<file path="src/rtl/hs4_push_sender_pkg.sv">
// Shared definitions for the four-phase push channel.
// State encodings are fixed so the matching receiver and benches agree.
package hs4_push_sender_pkg;

    typedef enum logic [1:0] {
        IDLE   = 2'd0,
        SETUP  = 2'd1,
        REQ_HI = 2'd2,
        ACK_HI = 2'd3
    } state_t;

    localparam int TMO_W = 8;

endpackage

</file>
<file path="src/rtl/hs4_fifo.sv">
// Input word buffer for the four-phase sender.
// Circular buffer; every update is qualified by ENA.
module hs4_fifo
    import hs4_push_sender_pkg::*;
#(
    parameter int WIDTH = 8,
    parameter int DEPTH = 4
) (
    input  logic                     CK,
    input  logic                     RS,
    input  logic                     ENA,
    input  logic                     push,
    input  logic [WIDTH-1:0]         wdata,
    input  logic                     pop,
    output logic [WIDTH-1:0]         head,
    output logic [$clog2(DEPTH):0]   count,
    output logic                     ready
);

    localparam int AW = $clog2(DEPTH);
    localparam int CW = AW + 1;

    logic [WIDTH-1:0] mem [DEPTH];
    logic [AW-1:0]    wr_ptr;
    logic [AW-1:0]    rd_ptr;
    logic [CW-1:0]    cnt;
    logic             do_push;
    logic             do_pop;

    assign ready   = (cnt != CW'(DEPTH));
    assign do_push = ENA & push & ready;
    assign do_pop  = ENA & pop & (cnt != '0);
    assign head    = mem[rd_ptr];
    assign count   = cnt;

    always_ff @(posedge CK or negedge RS) begin
        if (!RS) begin
            wr_ptr <= '0;
            rd_ptr <= '0;
            cnt    <= '0;
        end else begin
            if (do_push) wr_ptr <= wr_ptr + 1'b1;
            if (do_pop)  rd_ptr <= rd_ptr + 1'b1;
            case ({do_push, do_pop})
                2'b10:   cnt <= cnt + 1'b1;
                2'b01:   cnt <= cnt - 1'b1;
                default: cnt <= cnt;
            endcase
        end
    end

    // Storage needs no reset; COUNT gates every read.
    always_ff @(posedge CK) begin
        if (do_push) mem[wr_ptr] <= wdata;
    end

endmodule

</file>
<file path="src/rtl/hs4_push_sender.sv">
// Active end of a four-phase RTZ bundled-data channel.
// Buffers upstream words and drives REQ/DATA, stepping only on ENA.
module hs4_push_sender
    import hs4_push_sender_pkg::*;
#(
    parameter int WIDTH   = 8,
    parameter int DEPTH   = 4,
    parameter int TIMEOUT = 15
) (
    input  logic                     CK,
    input  logic                     RS,
    input  logic                     ENA,
    input  logic                     IN_VALID,
    input  logic [WIDTH-1:0]         IN_DATA,
    output logic                     IN_READY,
    output logic                     REQ,
    output logic [WIDTH-1:0]         DATA,
    input  logic                     ACK,
    output logic [$clog2(DEPTH):0]   COUNT,
    output logic                     BUSY,
    output logic                     ERR,
    input  logic                     ERR_CLR
);

    localparam logic [TMO_W-1:0] TMO_MAX = TMO_W'(TIMEOUT);

    state_t           state_q, state_d;
    logic             req_q, req_d;
    logic [WIDTH-1:0] data_q, data_d;
    logic [TMO_W-1:0] tmo_q, tmo_d;
    logic [TMO_W-1:0] tmo_inc;
    logic             err_q, err_d;
    logic             waiting;
    logic             pop;
    logic [WIDTH-1:0] head;

    hs4_fifo #(
        .WIDTH (WIDTH),
        .DEPTH (DEPTH)
    ) u_fifo (
        .CK    (CK),
        .RS    (RS),
        .ENA   (ENA),
        .push  (IN_VALID),
        .wdata (IN_DATA),
        .pop   (pop),
        .head  (head),
        .count (COUNT),
        .ready (IN_READY)
    );

    assign tmo_inc = tmo_q + 1'b1;

    always_comb begin
        state_d = state_q;
        req_d   = req_q;
        data_d  = data_q;
        tmo_d   = tmo_q;
        err_d   = err_q & ~ERR_CLR;
        waiting = 1'b0;
        pop     = 1'b0;
        unique case (state_q)
            IDLE: begin
                // ACK still high means the receiver has not finished RTZ.
                if (COUNT != '0 && !ACK) begin
                    state_d = SETUP;
                    data_d  = head;
                end
            end
            SETUP: begin
                state_d = REQ_HI;
                req_d   = 1'b1;
                tmo_d   = '0;
            end
            REQ_HI: begin
                if (ACK) begin
                    state_d = ACK_HI;
                    req_d   = 1'b0;
                    pop     = 1'b1;
                    tmo_d   = '0;
                end else begin
                    waiting = 1'b1;
                end
            end
            ACK_HI: begin
                if (!ACK) begin
                    state_d = IDLE;
                    tmo_d   = '0;
                end else begin
                    waiting = 1'b1;
                end
            end
        endcase
        // Counter parks at the limit so ERR is raised once per stall.
        if (waiting && tmo_q != TMO_MAX) begin
            tmo_d = tmo_inc;
            if (tmo_inc == TMO_MAX) err_d = 1'b1;
        end
    end

    always_ff @(posedge CK or negedge RS) begin
        if (!RS) begin
            state_q <= IDLE;
            req_q   <= 1'b0;
            data_q  <= '0;
            tmo_q   <= '0;
            err_q   <= 1'b0;
        end else if (ENA) begin
            state_q <= state_d;
            req_q   <= req_d;
            data_q  <= data_d;
            tmo_q   <= tmo_d;
            err_q   <= err_d;
        end
    end

    assign REQ  = req_q;
    assign DATA = data_q;
    assign ERR  = err_q;
    assign BUSY = (state_q != IDLE) || (COUNT != '0);

endmodule
</file>
<file path="config.mk">
export PLATFORM = asap7
export DESIGN_NAME = hs4_push_sender
export DESIGN_NICKNAME = d
export VERILOG_FILES = /design/src/rtl/hs4_push_sender_pkg.sv /design/src/rtl/hs4_fifo.sv /design/src/rtl/hs4_push_sender.sv
export SDC_FILE = /design/constraint.sdc
export NUM_CORES = 1
export LEC_CHECK = 0
export BUFFER_PORTS_ARGS = -buffer_cell BUFx2_ASAP7_75t_R
export CAP_MARGIN = 20
export CORE_MARGIN = 1
export CORE_UTILIZATION = 40
export CORNER = BC
export CTS_BUF_LIST = BUFx8_ASAP7_75t_R
export DETAILED_ROUTE_END_ITERATION = 12
export PLACE_DENSITY_LB_ADDON = 0.25
export SETUP_SLACK_MARGIN = 10.0
export SLEW_MARGIN = 40
export SYNTH_ARGS = -nofsm -noshare
export SYNTH_HDL_FRONTEND = slang
export SYNTH_HIERARCHICAL = 1
export SYNTH_MINIMUM_KEEP_SIZE = 0
export SYNTH_SLANG_ARGS = --single-unit
</file>
<file path="constraint.sdc">
# times in ps, capacitances in fF
create_clock -name CK -period 260 [get_ports CK]
set_clock_uncertainty 10 [all_clocks]
set_input_delay 52 -clock CK [delete_from_list [all_inputs] [get_ports CK]]
set_output_delay 52 -clock CK [all_outputs]
set_load 10 [all_outputs]
</file>
==> Yosys cells after proc, flatten, opt, wreduce, memory -nomap -nowiden <==
Memory sizes are Yosys's and may differ from the RTL's. A register that Yosys moved wholly into a read port is not among the register bits.
Index checks and enable logic that the tools add are counted.
{ "totals": {"reg_bits": 19, "mem_bits_rw": 32, "inputBits": 14, "output_inout_bits": 15, "elab_cells": 66, "n_memories": 1} }
{ "memory_table": {"columns": ["memory", "words", "word_bits", "read_ports", "rd_ports_with_merged_regs", "wr", "line_no", "text"], "rows": [
  ["u_fifo.mem", 4, 8, 1, 1, 1, "hs4_fifo.sv:23", "logic [WIDTH-1:0] mem [DEPTH];"]
]} }
{ "op_classes": {"addsub": 5, "n_eq_ne": 13, "mux": 19, "n_bitwise": 6, "n_reduce_logical": 15} }
{ "ops": {"columns": ["operator", "n"], "rows": [
  ["8-bit two-way mux", 3],
  ["8-bit case mux with 3 select lines", 1],
  ["3-bit != test, second input constant", 3],
  ["8-bit by 1-bit adder with 8-bit output, second input constant", 1],
  ["8-bit by 4-bit equality test with 1-bit output, second input constant", 1],
  ["1-bit two-way mux", 8],
  ["8-bit by 4-bit != test with 1-bit output, second input constant", 1],
  ["2-bit case mux with 4 select lines", 1],
  ["4-bit AND reduction", 2],
  ["2-bit equality test, second input constant", 3],
  ["2-bit two-way mux", 3],
  ["2-bit != test, second input constant", 3],
  ["3-bit case mux with 2 select lines", 1],
  ["3-bit AND reduction", 2],
  ["2-bit nonzero test", 3],
  ["1-bit bitwise AND", 5],
  ["2-bit by 1-bit adder with 2-bit output, second input constant", 2],
  ["2-bit by 1-bit equality test with 1-bit output, second input constant", 2],
  ["1-bit case mux with 2 select lines", 2],
  ["4-bit nonzero test", 1],
  ["3-bit by 1-bit adder with 3-bit output, second input constant", 1],
  ["3-bit nonzero test", 1],
  ["3-bit by 1-bit subtractor with 3-bit output, second input constant", 1],
  ["1-bit logical AND", 2],
  ["4 further kinds", 5]
]} }

==> Logic depth before layout (Yosys ltp) <==
Gate-level depths: netlist (run 1).
{ "depth": {"word_depth": 6, "depth_mapped": 7, "depth_no_buf": 6} }

==> By module <==
The synthesis (run 1) kept the hierarchy.
{ "modules_own_cells": {"columns": ["module", "instances", "cells_each", "area_each_um2", "seq_area_each_um2"], "rows": [
  ["hs4_fifo", 1, 221, 28.008, 11.985],
  ["hs4_push_sender", 1, 123, 16.927, 7.582]
]} }

==> Worst setup path after synthesis (run 1) <==
OpenSTA, ideal clock, no wires.
{ "synth_path": {"kind": "flip-flop to flip-flop", "startpoint": "reg u_fifo.cnt[2], in the netlist u_fifo/count[2]", "endpoint": "reg data_q[0], in the netlist DATA[0] (read register of u_fifo.mem)", "setup_time_ps": 14.7, "arrival_time_ps": 183.1, "required_time_ps": 235.3, "setup_slack_ps": 52.2, "stages_incl_launch_ff": 8, "path_buffers": 2, "period_less_slack_ps": 207.8, "path_cell_list": "DFFASRHQNx1 > BUFx2 > INVx2 > OR3x1 > AND3x1 > BUFx2 > NAND2x1 > OA21x2"} }
{ "synth_between": {"elab_chain_cells": 3} }
{ "synth_rtl": {"columns": ["item", "line_no", "text"], "rows": [
  ["start, declared", "hs4_fifo.sv:26", "logic [CW-1:0] cnt;"],
  ["start signal, assigned", "hs4_fifo.sv:45", "2'b10: cnt <= cnt + 1'b1;"],
  ["start signal, assigned", "hs4_fifo.sv:46", "2'b01: cnt <= cnt - 1'b1;"],
  ["start signal, assigned", "hs4_fifo.sv:47", "default: cnt <= cnt;"],
  ["3-bit nonzero test", "hs4_push_sender.sv:65", "if (COUNT != '0 && !ACK) begin"],
  ["1-bit logical AND", "hs4_push_sender.sv:65", null],
  ["3-bit AND reduction (no source line)", null, null],
  ["end, declared", "hs4_push_sender.sv:29", "logic [WIDTH-1:0] data_q, data_d;"]
]} }
Every way passes these cells.
A chain may end at the register's enable or synchronous reset.

==> Final worst setup path (run 1) <==
{ "layout_path": {"startpoint": "reg u_fifo.cnt[1], in the netlist u_fifo/count[1]", "endpoint": "out BUSY"} }
{ "layout_between": {"elab_chain_cells": 2} }
{ "layout_rtl": {"columns": ["item", "line_no", "text"], "rows": [
  ["3-bit nonzero test", "hs4_push_sender.sv:120", "assign BUSY = (state_q != IDLE) || (COUNT != '0);"],
  ["1-bit logical OR", "hs4_push_sender.sv:120", null],
  ["end, declared", "hs4_push_sender.sv:20", "output logic BUSY,"]
]} }
Every way passes these cells.

==> flow_metrics.py, run 1 <==
metrics = {
    "sta": {
        "post-route-period-util_pct": 92.3,
        "tightestPinTransition_ps": 96.2,
        "fin_ws_ps": 19.9,
        "period_needed_ps": 240,
        "finalSetupViolations": 0,
        "drv_slew": 0,
        "tns_ps": 0,
        "fmax_mhz": 4170,
        "relSlewSlack_pct": 69.9,
        "final-hold-violation-count": 0,
        "rsz0062_at_grt": "no",
    },
    "route": {
        "vias_per_cell": 6.39,
        "remaining_drc_errors": 0,
        "antenna_left": 0,
        "via_count": 3054,
        "routed_wl_um": 800,
        "dr.first_iter.drc_count": 57,
        "routedWlPerCell_um": 1.67,
        "first_pass_iters": 3,
    },
    "cells_and_area": {
        "antenna_cells": 0,
        "area_delta_synth_final_pct": 14.4,
        "regArea_um2": 19.6,
        "fin_nets": 411,
        "multi_input_area_um2": 21.3,
        "final_layout_size_suffix_gt1_share_pct": 28.1,
        "fillerInstances": 591,
        "fin_cells": 478,
    },
    "power_and_ir_drop": {
        "p_leak_nw": 27.1,
        "ir_drop_mv": 11.8,
        "totalPowerFinal_mw": 1.91,
        "p_per_area_nw_per_um2": 37200,
    },
    "cts": {
        "htree_levels": 3,
        "clkSinkCount": 59,
        "cts_made_buffers": 9,
        "cts_tree": "done",
        "cts-root-buf": "BUFx8",
        "clkLatencyLatePin_ps": 39,
        "clockBufferDepth": 2,
        "ctsResizeCount": 0,
        "cts.clk_slew.worst_paths_ps": 11,
    },
    "critical_path": {
        "crit_slowest_cell": "DFFASRHQNx1",
        "crit_type": "reg2out",
        "startpoint_type": "flip-flop",
        "critPathRequiredTime_ps": 198,
        "worstPathCellList": "INVx2 -> OR3x1 -> OR2x2 -> BUFx2",
        "critPathMaxFanout": 7,
        "end_kind": "primary output",
        "cp_top_family": "flip-flops",
        "arrival_ps": 178,
        "worst-path-buf-inv": 2,
        "max_stage_delay_ps": 51,
    },
    "placed_design": {
        "hpwl_um": 575,
        "pre_cts_ws_ps": 38.6,
        "gp_congestion": 0.502,
        "io_buffers": 28,
        "dp_cells": 461,
    },
    "logic_synthesis": {
        "synth_seq_cells": 59,
        "postSynthAreaPerCell_um2": 0.131,
        "syn_inst": 344,
        "ys_types": 34,
        "yosysWarningCount": 33,
        "synth_area_um2": 44.9,
        "synth_seq_area_share_pct": 43.5,
    },
    "floorplanning": {
        "die_area_um2": 159,
        "ios": 29,
        "core_um2": 108,
        "fp.dieH_um": 12.6,
        "num_rows": 38,
        "initial_core_util_pct": 41.6,
        "die_w_um": 12.6,
    },
    "run": {
        "drv_cap": 0,
    },
    "global_routing": {
        "grt_remaining_overflow": 0,
        "grt_pass1_wl_um": 1310,
        "grt_max_degree": 31,
        "grt_pass1_vias": 2808,
        "grt_usage_pct": 6.32,
    },
    "status": {
        "status": "finished, final reports clean",
    },
    "worst_hold_path": {
        "hp-class": "in2async",
    },
}
sequential cells by signal (all words and copies together) (netlist names), 2 cells and up:
name	count
tmo_q	8
u_fifo/mem	32
u_fifo/count	3
u_fifo/wr_ptr	2
state_q	2
u_fifo/rd_ptr	2
DATA	8
Yosys cell counts, drive strengths merged:
library cell  instances  area, um^2
AO21                 58        5.12
INV                  52        2.38
AND3                 36        3.15
DFFHQN               32        9.33
DFFASRHQN            27        10.2
NAND2                23        2.19
OA21                 22        2.25
NOR2                 17        1.55
BUF                  16        1.65
OA211                11        1.28
AND2                  9       0.787
OR3                   7       0.612
AND4                  6       0.627
OAI21                 5       0.583
OR4                   4       0.408
XNOR2                 4       0.642
AO221                 2       0.321
AOI21                 2       0.233
OA31                  2       0.437
OR2                   2       0.175
TIEHI                 2      0.0875
XOR2                  2       0.335
AND5                  1       0.292
AO32                  1       0.117
NAND3                 1       0.160
worst paths after layout:
| kind | endpoint | start | cells after the start | slack, ps |
|---|---|---|---|---|
| max | BUSY | u_fifo/count[1] | 4 | 20 |
| min | tmo_q[7] | RS | 1 | 17 |
| max reg2reg | DATA[1] | u_fifo/count[1] | 5 | 47 |
| min reg2reg | u_fifo/mem[3][2] | u_fifo/mem[3][2] | 2 | 35 |
| max in group asynchronous | state_q[1] | RS | 1 | 205 |
| min in group CK | ERR | ERR_CLR | 3 | 19 |
timing repair:
action | CTS | global route
hold buffers | 0 | 0
endpoints found under the setup margin | 0 | 1
setup buffers | 0 | 1
layer usage:
metal | GRT usage (%) | wire (um) | vias to the layer above
M6 | 0 | 0 | 0
M1 | - | - | 1231
M2 | 15.3 | 360 | 1664
M7 | 0 | 0 | -
M4 | 1.73 | 53 | 23
M3 | 11.3 | 357 | 136
M5 | 2.85 | 28 | 0
power breakdown:
| part | internal, mW | switching (mW) |
|---|---|---|
| Combinational | 0.400 | 0.473 |
| Clock | 0.212 | 0.133 |
| Sequential | 0.581 | 0.114 |
cells by family after synthesis:
group / after synthesis / synth area share (%)
other cells: 2 / 0.195
xor+xnor: 6 / 2.17
flops: 59 / 43.5
buf+inv: 68 / 8.96
simple gates: 106 / 22.1
compound gates: 103 / 23.0
layout make-up:
class | count | share of cell area (%)
inverters | 52 | 4.62
repair buffers | 33 | 4.82
clock inverters | 4 | 0.454
well taps | 76 | 4.31
clock buffers | 12 | 4.08
tie cells | 27 | 2.30
multi-input cells | 215 | 41.3
flip-flops and latches | 59 | 38.1
metrics by stage:
step,hold WS [ps],utilization (%),instance area (um^2)
after global routing,17.0,47.6,51.4
after CTS,16.7,47.5,51.3
final,16.9,47.6,51.4
after floorplan,25.1,-,46.0
after global placement,34.5,45.3,49.0
after detailed placement,34.7,45.3,49.0
cells in the final DEF (no fill, tap or decap), types with 2 or more instances in the layout:
master and n:
AO221x2 2, TIEHIx1 27, INVx1 50, BUFx3 5, XNOR2x2 4, OR2x2 2, OA31x2 2, AND4x1 5
NOR2x1 16, AO21x2 3, AO21x1 55, AND3x1 36, BUFx2 28, OR4x1 4, NAND2x1 20, AOI21x1 2
OAI21x1 5, AND2x2 9, DFFASRHQNx1 27, DFFHQNx1 32, BUFx8 12, OA21x2 22, NAND2x2 3, OR3x1 7
OA211x2 11, INVx2 4
Power figures use the tool's default switching activity.
==> run 2, diff against run 1 <==
--- a/config.mk
+++ b/config.mk
@@ -8,11 +8,12 @@
 export BUFFER_PORTS_ARGS = -buffer_cell BUFx2_ASAP7_75t_R
 export CAP_MARGIN = 20
 export CORE_MARGIN = 1
-export CORE_UTILIZATION = 40
+export CORE_UTILIZATION = 61
 export CORNER = BC
 export CTS_BUF_LIST = BUFx8_ASAP7_75t_R
 export DETAILED_ROUTE_END_ITERATION = 12
 export PLACE_DENSITY_LB_ADDON = 0.25
+export RECOVER_POWER = 100
 export SETUP_SLACK_MARGIN = 10.0
 export SLEW_MARGIN = 40
 export SYNTH_ARGS = -nofsm -noshare
==> run 2 against run 1 <==
First-iteration DRC count rose by 51%. Worst hold slack got worse by 5.1 ps. Combinational power fell by 1%. Cell count fell by 3.1%. Non-clock buffer count fell by 1. Sequential cell count did not move. Critical path depth did not move. Via count rose by 0.59%. Clock power fell by 3%. Critical path type unchanged. Largest cell class unchanged. Largest power group unchanged.
==> flow_metrics.py, run 2 (synthesis gave the netlist of run 1 again) <==
metrics = {
    "status": {
        "status": "finished, final reports clean",
    },
    "cts": {
        "cts-root-buf": "BUFx8",
        "hold_buffers": 0,
        "cts_tree": "done",
        "clkLatencyLatePin_ps": 39,
        "htree_levels": 3,
        "clkSinkCount": 59,
        "clockBufferDepth": 2,
        "cts.clk_slew.worst_paths_ps": 11,
        "cts_made_buffers": 9,
    },
    "route": {
        "vias_per_cell": 6.63,
        "first_pass_iters": 3,
        "routed_wl_um": 743,
        "remaining_drc_errors": 0,
        "routedWlPerCell_um": 1.60,
        "m3WireLength_um": 341,
        "antenna_left": 0,
        "wl_m4_um": 70,
        "m2_length_um": 309,
        "dr.first_iter.drc_count": 86,
        "via_count": 3072,
    },
    "placed_design": {
        "gp_congestion": 0.563,
        "dp_cells": 446,
        "pre_cts_ws_ps": 41.6,
        "io_buffers": 28,
        "hpwl_um": 549,
    },
    "sta": {
        "fin_ws_ps": 18.7,
        "period_needed_ps": 241,
        "drv_slew": 0,
        "tightestPinTransition_ps": 94.1,
        "finalSetupViolations": 0,
        "relSlewSlack_pct": 70.6,
        "tns_ps": 0,
        "final-hold-violation-count": 0,
        "fmax_mhz": 4140,
        "rsz0062_at_grt": "no",
        "post-route-period-util_pct": 92.8,
    },
    "power_and_ir_drop": {
        "totalPowerFinal_mw": 1.89,
        "pwr-share-seq_pct": 36.7,
        "p_leak_nw": 26.7,
        "ir_drop_mv": 8.31,
        "p_per_area_nw_per_um2": 37500,
        "comb_power_share_pct": 45.6,
        "p_clk_share_pct": 17.7,
        "sw_frac_of_total_pct": 37.8,
        "p_switching_mw": 0.716,
        "intPower_mw": 1.18,
    },
    "global_routing": {
        "grt_max_degree": 35,
        "grt_pass1_vias": 2776,
        "grt_remaining_overflow": 0,
        "grt_usage_pct": 8.54,
        "grt_pass1_wl_um": 1240,
    },
    "cells_and_area": {
        "fin_nets": 410,
        "postLayoutCoreUtil_pct": 70.7,
        "final_layout_size_suffix_gt1_share_pct": 26.4,
        "mostFrequentLayoutCells": "55 x AO21x1, 51 x INVx1, 36 x AND3x1",
        "fin_cells": 463,
        "top_register": "u_fifo/mem",
        "antenna_cells": 0,
        "area_delta_synth_final_pct": 12.3,
        "fillerInstances": 395,
        "largest_reg_flops": 32,
        "layout_commonest_cell": "AO21x1",
    },
    "worst_hold_path": {
        "hp-class": "in2async",
    },
    "run": {
        "drv_cap": 0,
    },
    "floorplanning": {
        "die_w_um": 10.6,
        "ios": 29,
        "core_um2": 71.4,
        "num_rows": 31,
        "fp.dieH_um": 10.6,
        "initial_core_util_pct": 62.9,
        "die_area_um2": 112,
    },
    "critical_path": {
        "startpoint_type": "flip-flop",
        "critPathMaxFanout": 7,
        "cp-startpoint": "u_fifo/count[1]",
        "crit_type": "reg2out",
        "end_kind": "primary output",
        "r2r_setup_slack_ps": 43,
        "rr_startpoint": "state_q[1]",
        "arrival_ps": 179,
        "critPathRequiredTime_ps": 198,
    },
}
[run 2: cell types whose count changed in the layout (fill, tap and decap cells not counted), sizes merged]
| cell | before | now |
|---|---|---|
| INV | 56 | 57 |
| BUF | 45 | 43 |
[run 2: power groups by stage]
| stage | clock network (mW) | logic [mW] | registers [mW] |
|---|---|---|---|
| 3_3_place_gp | 0 | 0.855 | 0.703 |
| 5_1_grt | 0.348 | 0.899 | 0.703 |
| 6_report | 0.334 | 0.863 | 0.694 |
| 3_5_place_dp | 0 | 0.864 | 0.705 |
| 2_1_floorplan | 0 | 0.813 | 0.674 |
| 4_1_cts | 0.335 | 0.867 | 0.696 |
[run 2: worst paths after layout]
path	end	cells past startpoint
hold / removal	u_fifo/count[2]	1
max in group asynchronous	DATA[6]	1
min in group CK	ERR	3
setup / recovery	BUSY	4
setup reg to reg	u_fifo/count[2]	6
hold reg to reg	u_fifo/mem[3][2]	2
[run 2: worst max-delay path: stages (launching register included)]
cell and delay (ps):
DFFASRHQNx1 51, INVx2 17, OR3x1 27, OR2x2 18
BUFx2 24
[run 2: final cells by class]
| cell class | count | area, um^2 | area share [%] |
|---|---|---|---|
| tie | 27 | 1.18 | 2.34 |
| clock buffer | 11 | 1.92 | 3.81 |
| timing repair buffer | 32 | 2.39 | 4.74 |
| tap | 62 | 1.81 | 3.58 |
| inverter | 52 | 2.36 | 4.68 |
| multi-input combinational | 215 | 20.9 | 41.4 |
| clock inverter | 5 | 0.335 | 0.665 |
| sequential | 59 | 19.6 | 38.8 |
[run 2: stage by stage]
step / hold slack (ps) / instance area, um^2
after floorplan: 25.1 / 46.0
after global placement: 34.4 / 48.5
after detailed placement: 34.4 / 48.5
after CTS: 15.4 / 50.8
after global routing: 13.6 / 50.5
final: 11.8 / 50.5
[run 2: timing repair]
action / 4_1_cts / 5_1_grt
setup buffers: 0 / 1
gates resized for setup: 0 / 0
setup endpoints to repair: 0 / 1
[run 2: layer usage]
layer	GRT usage, %	vias to the layer above	part of all wire, %
M6	0	0	0
M3	15.7	162	46
M1	-	1230	-
M7	0	-	0
M4	2.41	25	9.4
M2	20.8	1655	42
M5	2.96	0	3.0
==> run 3, diff against run 2 <==
--- a/config.mk
+++ b/config.mk
@@ -8,9 +8,10 @@
 export BUFFER_PORTS_ARGS = -buffer_cell BUFx2_ASAP7_75t_R
 export CAP_MARGIN = 20
 export CORE_MARGIN = 1
-export CORE_UTILIZATION = 61
+export CORE_UTILIZATION = 60
 export CORNER = BC
-export CTS_BUF_LIST = BUFx8_ASAP7_75t_R
+export CTS_BUF_LIST = BUFx16f_ASAP7_75t_R
+export CTS_CLUSTER_DIAMETER = 30
 export DETAILED_ROUTE_END_ITERATION = 12
 export PLACE_DENSITY_LB_ADDON = 0.25
 export RECOVER_POWER = 100
==> run 3 against run 2 <==
Maximum frequency shrank 1.8%. Via count is 1.9% higher. Critical path depth did not move. Critical path type unchanged. Largest cell class unchanged. Largest power group unchanged.
==> flow_metrics.py, run 3 (synthesis gave the netlist of run 1 again) <==
metrics = {
    "route": {
        "first_pass_iters": 4,
        "wl_m4_um": 69,
        "m3WireLength_um": 383,
        "routed_wl_um": 791,
        "via_count": 3131,
        "vias_per_cell": 6.76,
        "m2_length_um": 315,
        "remaining_drc_errors": 0,
        "dr.first_iter.drc_count": 115,
        "routedWlPerCell_um": 1.71,
        "antenna_left": 0,
    },
    "critical_path": {
        "crit_slowest_cell": "DFFASRHQNx1",
        "critPathRequiredTime_ps": 198,
        "cp-startpoint": "u_fifo/count[1]",
        "worstPathCellList": "INVx1 -> OR3x1 -> OR2x2 -> BUFx2",
        "rr_startpoint": "u_fifo/count[1]",
        "critPathMaxFanout": 7,
        "startpoint_type": "flip-flop",
        "worst-path-buf-inv": 2,
        "arrival_ps": 184,
        "crit_type": "reg2out",
        "max_stage_delay_ps": 48,
        "end_kind": "primary output",
        "r2r_setup_slack_ps": 39,
        "cp_top_family": "buffers and inverters",
    },
    "sta": {
        "rsz0062_at_grt": "no",
        "final-hold-violation-count": 0,
        "post-route-period-util_pct": 94.5,
        "fmax_mhz": 4070,
        "drv_slew": 0,
        "tightestPinTransition_ps": 93.8,
        "finalSetupViolations": 0,
        "tns_ps": 0,
        "relSlewSlack_pct": 70.7,
        "hold_slack_ps": 16.6,
        "period_needed_ps": 246,
    },
    "power_and_ir_drop": {
        "intPower_mw": 1.30,
        "p_switching_mw": 0.757,
        "pwr-share-seq_pct": 34.0,
        "p_leak_nw": 27.9,
        "ir_drop_mv": 11.5,
        "p_clk_share_pct": 23.7,
        "p_per_area_nw_per_um2": 40000,
        "sw_frac_of_total_pct": 36.7,
        "comb_power_share_pct": 42.3,
    },
    "global_routing": {
        "grt_pass1_vias": 2855,
        "grt_usage_pct": 9.12,
        "grt_max_degree": 31,
        "grt_remaining_overflow": 0,
        "grt_pass1_wl_um": 1320,
    },
    "cts": {
        "clockBufferDepth": 2,
        "cts.clk_slew.worst_paths_ps": 8,
        "hold_buffers": 0,
        "clkSinkCount": 59,
        "cts-root-buf": "BUFx16f",
        "ctsResizeCount": 0,
        "cts_tree": "done",
        "post-cts-setup-buffers": 0,
        "htree_levels": 3,
        "cts_made_buffers": 9,
        "clkLatencyLatePin_ps": 37,
    },
    "cells_and_area": {
        "area_delta_synth_final_pct": 14.6,
        "largest_reg_flops": 32,
        "top_register": "u_fifo/mem",
        "final_layout_size_suffix_gt1_share_pct": 26.2,
        "layout_commonest_cell": "AO21x1",
        "mostFrequentLayoutCells": "55 x AO21x1, 52 x INVx1, 36 x AND3x1",
        "fin_nets": 410,
        "postLayoutCoreUtil_pct": 71.7,
        "antenna_cells": 0,
        "finalInstanceArea_um2": 51.5,
    },
    "floorplanning": {
        "num_rows": 31,
        "die_w_um": 10.7,
        "die_area_um2": 114,
        "initial_core_util_pct": 62.5,
        "core_um2": 71.9,
        "ios": 29,
        "fp.dieH_um": 10.7,
    },
    "run": {
        "drv_cap": 0,
    },
    "status": {
        "status": "finished, final reports clean",
    },
    "placed_design": {
        "gp_congestion": 0.537,
        "detailed_place.area_um2": 48.6,
        "io_buffers": 28,
        "hpwl_um": 562,
    },
    "worst_hold_path": {
        "hp-class": "in2async",
    },
}
[run 3: through the flow]
step | cells | setup WS, ps | total power, mW
2_1_floorplan | 369 | 52.2 | 1.49
5_1_grt | 463 | 9.94 | 2.12
3_3_place_gp | 447 | 42.7 | 1.57
4_1_cts | 463 | 15.4 | 2.07
3_5_place_dp | 447 | 39.2 | 1.58
6_report | 463 | 14.2 | 2.06
[run 3: cell type report]
cell class / count / area, um^2
multi-input cells: 215 / 20.9
clock buffers: 9 / 2.89
fillers: 375 / 20.4
flip-flops and latches: 59 / 19.6
tie cells: 27 / 1.18
inverters: 52 / 2.36
repair buffers: 32 / 2.39
well taps: 62 / 1.81
clock inverters: 7 / 0.423
[run 3: final timing paths]
kind,depth (start not counted),end
worst max-delay path,4,BUSY
worst max register to register,5,DATA[3]
min in group CK,3,ERR
worst min register to register,2,u_fifo/mem[1][6]
max in group asynchronous,1,DATA[2]
worst min-delay path,1,u_fifo/count[2]
[run 3: per-layer routing]
| layer | track usage, % | part of all wire [%] | vias to the layer above |
|---|---|---|---|
| M1 | - | - | 1229 |
| M2 | 21.8 | 40 | 1705 |
| M3 | 17.3 | 48 | 171 |
| M4 | 2.52 | 8.7 | 26 |
| M5 | 3.08 | 2.9 | 0 |
| M6 | 0 | 0 | 0 |
| M7 | 0 | 0 | - |
[run 3: power groups by stage]
stage / registers [mW] / logic [mW] / clock network (mW)
2_1_floorplan: 0.674 / 0.813 / 0
3_3_place_gp: 0.704 / 0.862 / 0
3_5_place_dp: 0.708 / 0.870 / 0
4_1_cts: 0.702 / 0.876 / 0.489
5_1_grt: 0.709 / 0.906 / 0.501
6_report: 0.701 / 0.872 / 0.488
